--- config.mk ---
export PLATFORM = ihp-sg13g2
export DESIGN_NAME = sp_ram_sync_param
export DESIGN_NICKNAME = d
export VERILOG_FILES = /design/src/rtl/ram_pkg.sv /design/src/rtl/sp_ram_core.sv /design/src/rtl/sp_ram_sync_param.sv
export SDC_FILE = /design/constraint.sdc
export NUM_CORES = 1
export LEC_CHECK = 0
export ABC_AREA = 1
export BUFFER_PORTS_ARGS = -buffer_cell sg13g2_buf_2
export CAP_MARGIN = 20
export CORE_ASPECT_RATIO = 1.2
export CORE_MARGIN = 22
export CORE_UTILIZATION = 36
export CTS_CLUSTER_SIZE = 7
export DETAILED_ROUTE_END_ITERATION = 10
export SLEW_MARGIN = 20
export SYNTH_ARGS = -nofsm -noshare
export SYNTH_HDL_FRONTEND = slang
export SYNTH_HIERARCHICAL = 1
export SYNTH_SLANG_ARGS = --single-unit
--- constraint.sdc ---
create_clock -name clk -period 1.2 [get_ports clk]
set_input_delay 0.24 -clock clk [delete_from_list [all_inputs] [get_ports clk]]
set_output_delay 0.24 -clock clk [all_outputs]
set_load 0.02 [all_outputs]
--- src/rtl/ram_pkg.sv ---
// Shared types and helpers for the parametrised synchronous single-port RAM.
package ram_pkg;

  typedef enum logic [0:0] {
    StIdle,
    StClear
  } ram_state_e;

  // Supported read-latency range
  localparam int unsigned RdLatMin = 1;
  localparam int unsigned RdLatMax = 2;

  function automatic int unsigned nbytes(input int unsigned width);
    return width / 8;
  endfunction

  function automatic bit rd_lat_legal(input int unsigned lat);
    return (lat >= RdLatMin) && (lat <= RdLatMax);
  endfunction

endpackage

--- src/rtl/sp_ram_core.sv ---
// Storage array: byte-enabled synchronous write port and a registered read port.
// The array itself is never reset; only the read register is.
module sp_ram_core
  import ram_pkg::*;
#(
  parameter int unsigned WIDTH     = 16,
  parameter int unsigned DEPTH     = 8,
  parameter int unsigned ADDR_SIZE = 3
) (
  input  logic                      clk_i,
  input  logic                      rst_ni,
  input  logic                      we_i,
  input  logic [nbytes(WIDTH)-1:0]  be_i,
  input  logic                      re_i,
  input  logic                      rzero_i,
  input  logic [ADDR_SIZE-1:0]      addr_i,
  input  logic [WIDTH-1:0]          wdata_i,
  output logic [WIDTH-1:0]          rdata_o
);

  localparam int unsigned NB = nbytes(WIDTH);

  logic [WIDTH-1:0] mem_q [DEPTH];
  logic [WIDTH-1:0] rdata_q;

  // Byte-lane write; callers guarantee addr_i < DEPTH whenever we_i is high
  always_ff @(posedge clk_i) begin
    if (we_i) begin
      for (int k = 0; k < NB; k++) begin
        if (be_i[k]) begin
          mem_q[addr_i][8*k +: 8] <= wdata_i[8*k +: 8];
        end
      end
    end
  end

  // Registered read; rzero_i substitutes zero for out-of-range reads
  always_ff @(posedge clk_i or negedge rst_ni) begin
    if (!rst_ni) begin
      rdata_q <= '0;
    end else if (re_i) begin
      rdata_q <= rzero_i ? '0 : mem_q[addr_i];
    end
  end

  assign rdata_o = rdata_q;

endmodule

--- src/rtl/sp_ram_sync_param.sv ---
// Parametrised synchronous single-port RAM with byte lanes, selectable read
// latency, address-range error pulse and a clear engine that sweeps all words.
module sp_ram_sync_param
  import ram_pkg::*;
#(
  parameter int unsigned      WIDTH     = 16,
  parameter int unsigned      DEPTH     = 8,
  parameter int unsigned      ADDR_SIZE = 3,
  parameter int unsigned      RD_LAT    = 1,
  parameter logic [WIDTH-1:0] CLR_VAL   = '0
) (
  input  logic                     clk,
  input  logic                     rst_n,
  input  logic                     en,
  input  logic                     we,
  input  logic [nbytes(WIDTH)-1:0] be,
  input  logic [ADDR_SIZE-1:0]     addr,
  input  logic [WIDTH-1:0]         din,
  input  logic                     clr,
  output logic [WIDTH-1:0]         dout,
  output logic                     dout_vld,
  output logic                     busy,
  output logic                     addr_err
);

  localparam int unsigned          NB      = nbytes(WIDTH);
  // One extra bit so DEPTH == 2**ADDR_SIZE is representable
  localparam logic [ADDR_SIZE:0]   DepthW  = (ADDR_SIZE+1)'(DEPTH);
  localparam logic [ADDR_SIZE-1:0] LastPtr = ADDR_SIZE'(DEPTH - 1);

  if (!rd_lat_legal(RD_LAT)) begin : g_rd_lat_check
    $error("sp_ram_sync_param: RD_LAT must be 1 or 2");
  end

  ram_state_e             state_q, state_d;
  logic [ADDR_SIZE-1:0]   clr_ptr_q, clr_ptr_d;

  logic                   in_range;
  logic                   user_acc;
  logic                   rd_req;
  logic                   core_we;
  logic [NB-1:0]          core_be;
  logic [ADDR_SIZE-1:0]   core_addr;
  logic [WIDTH-1:0]       core_wdata;
  logic [WIDTH-1:0]       core_rdata;
  logic                   vld1_q;
  logic                   err_q;

  // Next state, sweep pointer and the mux between the sweep and user ports
  always_comb begin
    in_range   = ({1'b0, addr} < DepthW);
    // clr wins over a same-cycle access
    user_acc   = (state_q == StIdle) && en && !clr;
    rd_req     = user_acc && !we;
    state_d    = state_q;
    clr_ptr_d  = clr_ptr_q;
    core_we    = 1'b0;
    core_be    = be;
    core_addr  = addr;
    core_wdata = din;
    unique case (state_q)
      StClear: begin
        core_we    = 1'b1;
        core_be    = '1;
        core_addr  = clr_ptr_q;
        core_wdata = CLR_VAL;
        // Compare against DEPTH-1 rather than relying on pointer wrap
        if (clr_ptr_q == LastPtr) begin
          state_d   = StIdle;
          clr_ptr_d = '0;
        end else begin
          clr_ptr_d = clr_ptr_q + 1'b1;
        end
      end
      StIdle: begin
        if (clr) begin
          state_d = StClear;
        end else begin
          core_we = en && we && in_range;
        end
      end
      default: state_d = StClear;
    endcase
  end

  // FSM state and sweep pointer; reset starts a full sweep
  always_ff @(posedge clk or negedge rst_n) begin
    if (!rst_n) begin
      state_q   <= StClear;
      clr_ptr_q <= '0;
    end else begin
      state_q   <= state_d;
      clr_ptr_q <= clr_ptr_d;
    end
  end

  sp_ram_core #(
    .WIDTH     (WIDTH),
    .DEPTH     (DEPTH),
    .ADDR_SIZE (ADDR_SIZE)
  ) u_core (
    .clk_i   (clk),
    .rst_ni  (rst_n),
    .we_i    (core_we),
    .be_i    (core_be),
    .re_i    (rd_req),
    .rzero_i (!in_range),
    .addr_i  (core_addr),
    .wdata_i (core_wdata),
    .rdata_o (core_rdata)
  );

  // First-stage valid and range-error pulses; not gated by state so
  // in-flight reads still complete during a sweep
  always_ff @(posedge clk or negedge rst_n) begin
    if (!rst_n) begin
      vld1_q <= 1'b0;
      err_q  <= 1'b0;
    end else begin
      vld1_q <= rd_req;
      err_q  <= user_acc && !in_range;
    end
  end

  if (RD_LAT == 2) begin : g_lat2
    logic [WIDTH-1:0] dout2_q;
    logic             vld2_q;

    // Extra output stage; holds the last delivered word
    always_ff @(posedge clk or negedge rst_n) begin
      if (!rst_n) begin
        dout2_q <= '0;
        vld2_q  <= 1'b0;
      end else begin
        vld2_q <= vld1_q;
        if (vld1_q) begin
          dout2_q <= core_rdata;
        end
      end
    end

    assign dout     = dout2_q;
    assign dout_vld = vld2_q;
  end else begin : g_lat1
    assign dout     = core_rdata;
    assign dout_vld = vld1_q;
  end

  assign busy     = (state_q == StClear);
  assign addr_err = err_q;

endmodule

==> key figures, run 1 <==
Critical path
  – CP Max Fanout: 8
  – CP Class: reg2reg
  – Max incr delay on CP: 0.24 ns
  – CP most frequent cell: buf_8
  – Crit. End Element: flop
  – CP startpoint: busy$_DFF_PN1_
  – Crit start category: flop
  – Cell Chain, Critical Path: inv_8 > nand2_2 > o21ai_1 > buf_8 > buf_8 > nor2_2 > buf_8 > nand2_2 > nor2_2 > buf_8 > nor2_2 > a21oi_2
  – Crit path max-delay cell type: dfrbpq_2
  – RR Startpoint: busy$_DFF_PN1_
  – Worst EP required: 1.44 ns
  – Arr. time, crit path: 1.57 ns
  – Worst R2R Path Depth: 12

Logic synthesis
  – Ys Warns: 4
  – XOR/XNOR Fraction of Synth Area: 0.2173%
  – Synth Register Bits: 149
  – Synthesized area per cell: 15.73 µm²
  – Distinct cells, synth: 27
  – Post-synthesis cell count: 849
  – Largest family of logic cells by synthesized area: simple AND/OR/NAND/NOR gates
  – Post-Syn Area: 13360 µm²
  – Simple-gate area share of the yosys netlist: 27.75%
  – Compound-Gate Fraction of Synth Area: 9.318%
  – Post-synthesis mux area share: 0.1494%
  – Sequential area share after synthesis: 54.65%

Timing
  – Setup_tns: -8.601 ns
  – Post-layout minimum cycle time: 1.326 ns
  – Max-slew violations: 0
  – Fmax: 754.0 MHz
  – Final Hold Viols: 0
  – RSZ-0062 raised after global routing: true
  – Worst Max-Slew Pin Slew: 0.2738 ns
  – Final Setup Violations: 143
  – Max-fanout violation count: 1
  – Fin crit share: 110.5%
  – Slew HR: 89.08%
  – Skew final: 0.007965 ns
  – PnR worst setup slack: -0.1262 ns

Routing
  – DR WL/cell: 23.02 µm
  – Detailed Route Iter0 Violations: 306
  – Total number of vias: 6222
  – Routed vias/inst: 5.322
  – Pre-antenna DRT Iters: 4
  – Remaining antenna violation count after routing: 0
  – DRC: 0
  – Overall routed net length: 26910 µm

Hold path
  – Hold path start: en
  – Hold depth: 3
  – Hold Path Class: in2reg

Placement
  – PortBufs: 43
  – Placer Congestion: 0.4799
  – Dpl cells: 1086
  – Hpwl dp: 19380 µm

Run status
  – Failing checks: max-fanout violations, negative setup slack
  – Status: finished, violations left

Clocking
  – Latest clock arrival within the worst-skew pair: 0.37 ns
  – Clk sink count: 149
  – Clock transition at path regs: 0.03 ns
  – CTS tree: built
  – TritonCTS Buffers: 49
  – Clock root cell: buf_8
  – H-tree levels: 5
  – Clock Tree Buf Depth: 3

Die
  – Tap Cells: 0
  – Die height: 255.0 µm
  – FP Rows: 55
  – Core area: 36520 µm²
  – Die extent in x: 219.8 µm
  – Io pins: 45
  – Starting density of the core: 36.57%
  – Full die area: 56060 µm²

Global route
  – Vias in the first global route: 6354
  – Largest net degree at the start of global routing: 17
  – Overall Global Routing Usage: 6.458%
  – Overflow after GRT: 0
  – Initial antenna violation count: 0
  – Wire length of the first global-routing pass: 41590 µm

Finish
  – Area growth, synth to finish: 37.14%
  – Fill cell count: 2072
  – Final non-filler cell total: 1169
  – Fin nets: 1186
  – N_diodes: 0
  – Share of cells above drive strength 1: 33.02%

Power
  – Leakage: 1.281 µW
  – Max IR drop VDD: 19.05 mV
  – PD cells: 1281 nW/µm²

Job
  – Max-cap viol count: 0
-- Yosys cell counts --
library cell  count  share of area, %
nand2_1         312                17
dfrbpq_1        149                55
o21ai_1          99               6.7
nand3_1          66               4.5
nor2_1           59               3.2
inv_1            38               1.5
a21oi_1          24               1.6
buf_4            16               1.7
nor2_2           16               1.3
nand2_2          15               1.2
buf_8            13               2.3
a21oi_2           8              0.87
buf_1             7              0.38
buf_2             5              0.34
buf_16            3               1.0
inv_4             3              0.24
nor3_1            3              0.20
inv_2             2              0.11
nand2b_1          2              0.14
nor3_2            2              0.24
a21o_1            1             0.095
inv_8             1              0.14
mux2_2            1              0.15
tiehi             1             0.054
tielo             1             0.054
xnor2_1           1              0.11
xor2_1            1              0.11
-- layout make-up --
cell class | instances | area (µm²) | area share (%)
clock buffer | 49 | 1504 | 8.211
timing repair buffer | 176 | 2631 | 14.36
clock inverter | 11 | 59.88 | 0.3269
multi-input combinational | 610 | 5592 | 30.53
inverter | 44 | 286.7 | 1.565
sequential | 149 | 7301 | 39.86
tie | 130 | 943.5 | 5.151
-- sequential cells by signal, indices dropped and copies added, names as in the netlist --
name,cells
busy,1
clr_ptr_q,3
dout_vld,1
u_core/mem_q,128
u_core/rdata_o,16
-- worst max-delay path, delay by kind of cell, from the launching register on --
kind,cells,cell delay (ns)
flops,1,0.24
buf+inv,5,0.46
simple gates,5,0.37
compound gates,2,0.13
-- worst paths after layout --
check,end,slack (ns)
max,u_core/mem_q[3][2]$_DFFE_PP_,-0.13
min in group asynchronous,busy$_DFF_PN1_,0.12
min,dout_vld$_DFF_PN0_,0.06
max reg2reg,u_core/mem_q[3][2]$_DFFE_PP_,-0.13
min reg2reg,u_core/mem_q[2][5]$_DFFE_PP_,0.29
max in group asynchronous,u_core/rdata_o[11]$_DFFE_PN0P_,0.76
-- per-stage QoR --
step / area (µm²) / hold WS (ns) / total power [µW] / setup WS, ns / util (%)
after floorplan: 14340 / 0.2669 / 13770 / -0.005071 / -
after global placement: 15390 / 0.2756 / 15860 / -0.1892 / 42.15
after detailed placement: 15390 / 0.2803 / 15950 / -0.2033 / 42.15
after CTS: 17820 / 0.03073 / 22840 / -0.1002 / 48.79
after global routing: 18320 / 0.03401 / 24520 / -0.1959 / 50.15
final: 18320 / 0.06135 / 23460 / -0.1262 / 50.15
-- layer usage --
metal	global-route usage (%)	wire length, µm
Metal4	0.1179	1098
Metal3	9.840	11240
Metal2	16.63	14580
Metal5	0	0
-- report_power, final --
group,switching (µW),internal (µW),total [µW]
Sequential,777,9470,10200
Clock,1780,3980,5760
Combinational,3840,3630,7460
-- cell families (layout without fill, tap and decap cells) --
logic type             count (synthesis)  count (layout)
AND/OR/NAND/NOR                      475             475
flip-flops                           149             149
AO/OA/AOI/OAI                        132             132
buffers and inverters                 88             280
other                                  2             130
XOR/XNOR                               2               2
multiplexers                           1               1
-- layout by cell type, fill, tap and decap left out, types with 19 or more instances in the layout --
cell	n
nand2_1	222
dfrbpq_1	148
tiehi	128
nand2_2	105
o21ai_1	99
buf_8	99
nand3_1	66
nor2_2	61
buf_2	60
inv_1	49
buf_1	40
a21oi_2	24
buf_16	19
-- repair_timing --
| item | in CTS | in global routing |
|---|---|---|
| hold endpoints to repair | 1 | 0 |
| gates resized for setup | 134 | 86 |
| setup buffers | 16 | 9 |
| endpoints found under the setup margin | 143 | 144 |
| hold buffers | 1 | 0 |
| pin swaps | 23 | 24 |
Note: power is estimated with default switching activity, not from simulation.
==> run 2: changes to the inputs <==
Settings changed: CELL_PAD_IN_SITES_DETAIL_PLACEMENT set to 1, CELL_PAD_IN_SITES_GLOBAL_PLACEMENT set to 1, GPL_TIMING_DRIVEN set to 0, PLACE_DENSITY set to 0.69.
==> key figures, run 2 (synthesis gave the netlist of run 1 again) <==
Run status
  – Status: finished, violations left
  – Failing checks: max-fanout violations, negative setup slack

Die
  – FP Rows: 55
  – Die extent in x: 219.8 µm
  – Io pins: 45
  – Die height: 255.0 µm
  – Full die area: 56060 µm²
  – Core area: 36520 µm²
  – Starting density of the core: 36.57%
  – Tap Cells: 0

Placement
  – Placer Congestion: 0.4750
  – Placed cell area: 15050 µm²
  – Dpl ws: -1.324 ns
  – Hpwl dp: 24240 µm
  – PortBufs: 43

Finish
  – Most common cell after layout, fill and taps aside: nand2_1
  – Largest register FFs: 128
  – Area growth, synth to finish: 48.89%
  – Share of cells above drive strength 1: 33.25%
  – Most frequent cells in the layout: nand2_1 (221), dfrbpq_1 (147), tiehi (128), nand2_2 (106), o21ai_1 (99)
  – Fill cell count: 2384
  – N_diodes: 0
  – Cell area after layout: 19890 µm²
  – Biggest register: u_core/mem_q
  – Fin nets: 1259
  – FF/Latch Area: 7303 µm²
  – Area of the multi-input gates: 5505 µm²

Routing
  – Pre-antenna DRT Iters: 4
  – Overall routed net length: 36970 µm
  – Remaining antenna violation count after routing: 0
  – Metal3 WL: 14920 µm
  – DRC: 0
  – DR WL/cell: 29.77 µm
  – Metal4 wire length: 1319 µm
  – Total number of vias: 6822
  – Detailed Route Iter0 Violations: 355
  – Metal2 wire length: 20720 µm
  – Routed vias/inst: 5.493

Clocking
  – Clock transition at path regs: 0.02 ns
  – H-tree levels: 5
  – Latest clock arrival within the worst-skew pair: 0.38 ns
  – TritonCTS Buffers: 49
  – Clk sink count: 149
  – Clock Tree Buf Depth: 3
  – Clock root cell: buf_8
  – CTS tree: built

Global route
  – Initial antenna violation count: 0
  – GRT Max-Usage Layer: Metal2
  – Routing usage on Metal3: 12.69%
  – Vias in the first global route: 7101
  – Wire length of the first global-routing pass: 52980 µm
  – GR Layer Usage Metal2: 22.48%
  – Largest net degree at the start of global routing: 17
  – Overall Global Routing Usage: 8.584%
  – Metal4 Use GR: 0.2830%
  – Overflow after GRT: 0

Timing
  – RSZ-0062 raised after global routing: true
  – Final Hold Viols: 0
  – Slew HR: 87.10%
  – Worst Max-Slew Pin Slew: 0.3233 ns
  – Skew final: 0.01785 ns
  – PnR worst setup slack: -0.3532 ns
  – Max-fanout violation count: 1
  – Max-slew violations: 0
  – Fin crit share: 129.4%
  – Final Setup Violations: 144
  – Post-layout minimum cycle time: 1.553 ns
  – Worst Hold Slack: 0.07278 ns
  – Fmax: 643.8 MHz

Job
  – Max-cap viol count: 0

Critical path
  – Crit. End Element: flop
  – CP Class: reg2reg
  – CP Max Fanout: 8
  – Crit start category: flop
  – Worst EP required: 1.44 ns
  – Arr. time, crit path: 1.79 ns

Power
  – Combinational fraction of design power: 38.3%
  – Post-layout power: 25860 µW
  – Switch share: 28.34%
  – Leakage: 1.101 µW
  – Seq pwr share: 39.3%
  – Max IR drop VDD: 42.40 mV
  – PD cells: 1300 nW/µm²
  – Switching power: 7328 µW
  – Int Pwr: 18530 µW
  – Clock share of power: 22.3%

Hold path
  – Hold Path Class: in2reg
## run 2: cell types whose count changed in the layout (fill, tap and decap cells not counted), sizes merged
cell / before / now
buf: 224 / 297
## run 2: path summary, 6_finish.rpt
path	start	to	slack (ns)	cells past startpoint
max in group asynchronous	rst_n	u_core/rdata_o[0]$_DFFE_PN0P_	0.63	3
min in group asynchronous	rst_n	u_core/rdata_o[8]$_DFFE_PN0P_	0.26	2
min	clr	busy$_DFF_PN1_	0.07	4
max	busy$_DFF_PN1_	u_core/mem_q[3][5]$_DFFE_PP_	-0.35	15
min reg2reg	u_core/mem_q[1][7]$_DFFE_PP_	u_core/mem_q[1][7]$_DFFE_PP_	0.29	2
max reg2reg	busy$_DFF_PN1_	u_core/mem_q[3][5]$_DFFE_PP_	-0.35	15
## run 2: metal layers
metal | vias up | share of wire, %
Metal1 | 3505 | -
Metal2 | 3194 | 56
Metal3 | 121 | 40
Metal4 | 2 | 3.6
Metal5 | - | 0.030
## run 2: power by group through the flow
stage          Combinational (µW)  Clock, µW  Sequential [µW]
5_1_grt                     10600       6060            10300
3_3_place_gp                 5390          0            10100
2_1_floorplan                3680          0            10100
4_1_cts                      8790       5770            10100
6_report                     9910       5780            10200
3_5_place_dp                 5830          0            10200
## run 2: critical path: stages (launching register included)
cell      delay (ns)
dfrbpq_2        0.20
buf_16          0.08
inv_8           0.02
nand2_2         0.03
o21ai_1         0.09
buf_8           0.12
buf_2           0.09
buf_8           0.08
nor2_2          0.10
buf_2           0.12
nand2_2         0.06
nor2_2          0.14
buf_8           0.12
buf_16          0.07
nor2_2          0.03
a21oi_2         0.05
## run 2: layout make-up
| type | count | share of cell area [%] |
|---|---|---|
| inverters | 44 | 1.487 |
| clock inverters | 11 | 0.3011 |
| plain buffers | 41 | 4.689 |
| multi-input cells | 610 | 27.68 |
| tie cells | 130 | 4.744 |
| clock buffers | 49 | 7.563 |
| repair buffers | 208 | 16.81 |
| flip-flops and latches | 149 | 36.72 |
## run 2: metrics by stage
| step | instances | TNS, ns | utilization, % |
|---|---|---|---|
| after global routing | 1242 | -51.13 | 54.45 |
| after CTS | 1209 | -31.57 | 52.24 |
| after global placement | 1020 | -45.19 | 40.32 |
| after detailed placement | 1064 | -128.93 | 41.19 |
| after floorplan | 977 | -0.04828 | - |
| final | 1242 | -38.23 | 54.45 |
## run 2: timing repair
action / CTS / global route
resized for setup: 270 / 107
endpoints found under the setup margin: 144 / 145
setup buffers: 138 / 43
endpoints found under the hold margin: 1 / 0
pin swaps: 36 / 36
hold buffers: 1 / 0
==> run 3: changes to the inputs <==
Settings changed: SYNTH_HIERARCHICAL 1 to not set.
==> key figures, run 3 <==
Routing
  – Metal3 WL: 14790 µm
  – Metal2 wire length: 19110 µm
  – Routed vias/inst: 5.524
  – Metal4 wire length: 1880 µm
  – DR WL/cell: 29.93 µm
  – Pre-antenna DRT Iters: 6
  – DRC: 0
  – Remaining antenna violation count after routing: 0
  – Total number of vias: 6607
  – Detailed Route Iter0 Violations: 331
  – Overall routed net length: 35800 µm

Die
  – Die extent in x: 218.0 µm
  – Die height: 252.8 µm
  – FP Rows: 55
  – Core area: 36120 µm²
  – Io pins: 45
  – Tap Cells: 0
  – Full die area: 55090 µm²
  – Starting density of the core: 36.19%

Finish
  – Biggest register: u_core.mem_q
  – Final non-filler cell total: 1196
  – Most common cell after layout, fill and taps aside: nand2_1
  – Layout Utilization: 52.88%
  – Most frequent cells in the layout: nand2_1 (153), dfrbpq_1 (148), o21ai_1 (132), tiehi (128), buf_8 (92)
  – N_diodes: 0
  – Fin nets: 1213
  – Area of the multi-input gates: 5251 µm²
  – Cell area after layout: 19100 µm²
  – Largest register FFs: 128
  – FF/Latch Area: 7301 µm²
  – Fill cell count: 2366
  – Share of cells above drive strength 1: 29.18%
  – Area growth, synth to finish: 46.10%

Global route
  – Overflow after GRT: 0
  – Overall Global Routing Usage: 8.490%
  – Vias in the first global route: 7046
  – Wire length of the first global-routing pass: 51960 µm
  – Largest net degree at the start of global routing: 17
  – Initial antenna violation count: 0

Placement
  – Dpl ws: -0.7790 ns
  – Placed cell area: 14670 µm²
  – Hpwl dp: 24740 µm
  – Placer Congestion: 0.5187
  – Dpl cells: 1037
  – PortBufs: 43

Timing
  – Slew HR: 79.01%
  – Fmax: 717.9 MHz
  – Worst Hold Slack: 0.1042 ns
  – Final Hold Viols: 0
  – Fin crit share: 116.1%
  – Final Setup Violations: 143
  – PnR worst setup slack: -0.1930 ns
  – Skew final: 0.01092 ns
  – RSZ-0062 raised after global routing: true
  – Max-slew violations: 0
  – Worst Max-Slew Pin Slew: 0.5264 ns
  – Max-fanout violation count: 1
  – Post-layout minimum cycle time: 1.393 ns

Critical path
  – RR Startpoint: busy$_DFF_PN1_
  – R2r setup slk: -0.19 ns
  – Top delay family on crit path: buffers and inverters
  – Worst R2R Path Depth: 13
  – CP Max Fanout: 8
  – Crit start category: flop
  – Max incr delay on CP: 0.20 ns
  – CP most frequent cell: nand2_2
  – Crit. End Element: flop
  – Reg-to-Reg End: u_core.mem_q[5][0]$_DFFE_PP_
  – Cell Chain, Critical Path: buf_16 > inv_8 > nand2_2 > nand2_2 > nor2_2 > buf_8 > nand2_2 > buf_16 > inv_8 > nand2_2 > buf_8 > buf_16 > o21ai_1
  – CP Class: reg2reg
  – Worst path bufs/invs: 7
  – Worst EP required: 1.43 ns
  – Arr. time, crit path: 1.62 ns
  – Crit path max-delay cell type: dfrbpq_2

Hold path
  – Hold Path Class: in2reg
  – Hold depth: 4
  – Hold path start: clr
  – Min-Delay Endpoint: busy$_DFF_PN1_

Logic synthesis
  – Largest area contributor in the netlist: dfrbpq_1
  – Synth Register Bits: 149
  – Post-synthesis cell count: 828
  – Ys Warns: 1
  – Compound-Gate Fraction of Synth Area: 9.575%
  – Synth top cells by count: nand2_1 (193), dfrbpq_1 (149), o21ai_1 (132), nor2_1 (74), nor2b_1 (66)
  – Post-synthesis mux area share: 0%
  – Largest family of logic cells by synthesized area: simple AND/OR/NAND/NOR gates
  – Distinct cells, synth: 21
  – Top-area cell type share of the netlist area: 55.83%
  – Sequential area share after synthesis: 55.83%
  – Top FF cell, synth: dfrbpq_1
  – Top-count cell post-synth: nand2_1
  – XOR/XNOR Fraction of Synth Area: 0.3331%
  – Top post-synthesis cells by area: dfrbpq_1 (56%), nand2_1 (11%), o21ai_1 (9.2%), nor2b_1 (4.6%), nor2_1 (4.1%)
  – Simple-gate area share of the yosys netlist: 27.48%
  – Synthesized area per cell: 15.79 µm²
  – Post-Syn Area: 13070 µm²

Clocking
  – TritonCTS Buffers: 49
  – Clk sink count: 149
  – CTS tree: built
  – Clock transition at path regs: 0.03 ns
  – Latest clock arrival within the worst-skew pair: 0.38 ns
  – Clock Tree Buf Depth: 3
  – Clock root cell: buf_8
  – H-tree levels: 5

Power
  – Max IR drop VDD: 89.10 mV
  – PD cells: 1261 nW/µm²
  – Leakage: 1.100 µW

Run status
  – Failing checks: max-fanout violations, negative setup slack
  – Status: finished, violations left

Job
  – Max-cap viol count: 0
run 3: cell types whose count changed after synthesis, moves of 15 or more:
cell | before | now
nand2_1 | 312 | 193
nor2b_1 | 0 | 66
nor3_1 | 3 | 49
nand3_1 | 66 | 29
o21ai_1 | 99 | 132
a21oi_1 | 24 | 6
nor2_1 | 59 | 74
run 3: worst max-delay path by stage:
stage	startpoint	to	slack, ns	cells after the start
after floorplan	busy$_DFF_PN1_	u_core.mem_q[4][15]$_DFFE_PP_	0.03	11
after global placement	clr	u_core.rdata_o[8]$_DFFE_PN0P_	-0.31	8
after detailed placement	busy$_DFF_PN1_	u_core.mem_q[6][4]$_DFFE_PP_	-0.78	13
after CTS	busy$_DFF_PN1_	u_core.rdata_o[5]$_DFFE_PN0P_	-0.17	15
after global routing	busy$_DFF_PN1_	u_core.rdata_o[6]$_DFFE_PN0P_	-0.28	12
final	busy$_DFF_PN1_	u_core.mem_q[5][0]$_DFFE_PP_	-0.19	13
run 3: layer usage:
metal	global-route usage [%]	vias to the layer above	share of wire, %
Metal1	-	3401	-
Metal4	0.7021	2	5.3
Metal3	12.77	161	41
Metal5	0	-	0.020
Metal2	21.53	3043	53
run 3: per-stage QoR:
step | total power [µW] | setup TNS (ns)
4_1_cts | 22680 | -13.85
3_3_place_gp | 14280 | -24.87
5_1_grt | 25130 | -27.80
6_report | 24080 | -15.98
2_1_floorplan | 12720 | 0
3_5_place_dp | 14730 | -74.71
run 3: cells by family (layout without fill, tap and decap cells):
logic type / Yosys count / after routing
compound gates: 138 / 138
xor+xnor: 3 / 3
buf+inv: 93 / 334
flops: 149 / 149
other cells: 2 / 129
simple gates: 443 / 443
run 3: timing repair:
| action | 4_1_cts | 5_1_grt |
|---|---|---|
| gates resized for setup | 187 | 126 |
| hold buffers | 0 | 0 |
| pin swaps | 40 | 55 |
| setup endpoints to repair | 145 | 147 |
| cloned | 0 | 0 |
| setup buffers | 73 | 35 |
run 3: area by class of cell:
| type | instances | area share, % |
|---|---|---|
| repair buffers | 184 | 15.62 |
| flip-flops and latches | 149 | 38.22 |
| inverters | 53 | 1.786 |
| plain buffers | 37 | 3.799 |
| clock inverters | 11 | 0.3134 |
| clock buffers | 49 | 7.874 |
| tie cells | 129 | 4.901 |
| multi-input cells | 584 | 27.49 |
run 3: power by group:
part	internal, µW	switching [µW]
combinational	4540	4150
clock	3980	1780
sequential	9040	591
run 3: tightest hold or removal path: cells and delay by family:
family                 cells  cell delay [ns]
AO/OA/AOI/OAI              1             0.05
AND/OR/NAND/NOR            1             0.06
buffers and inverters      2             0.09
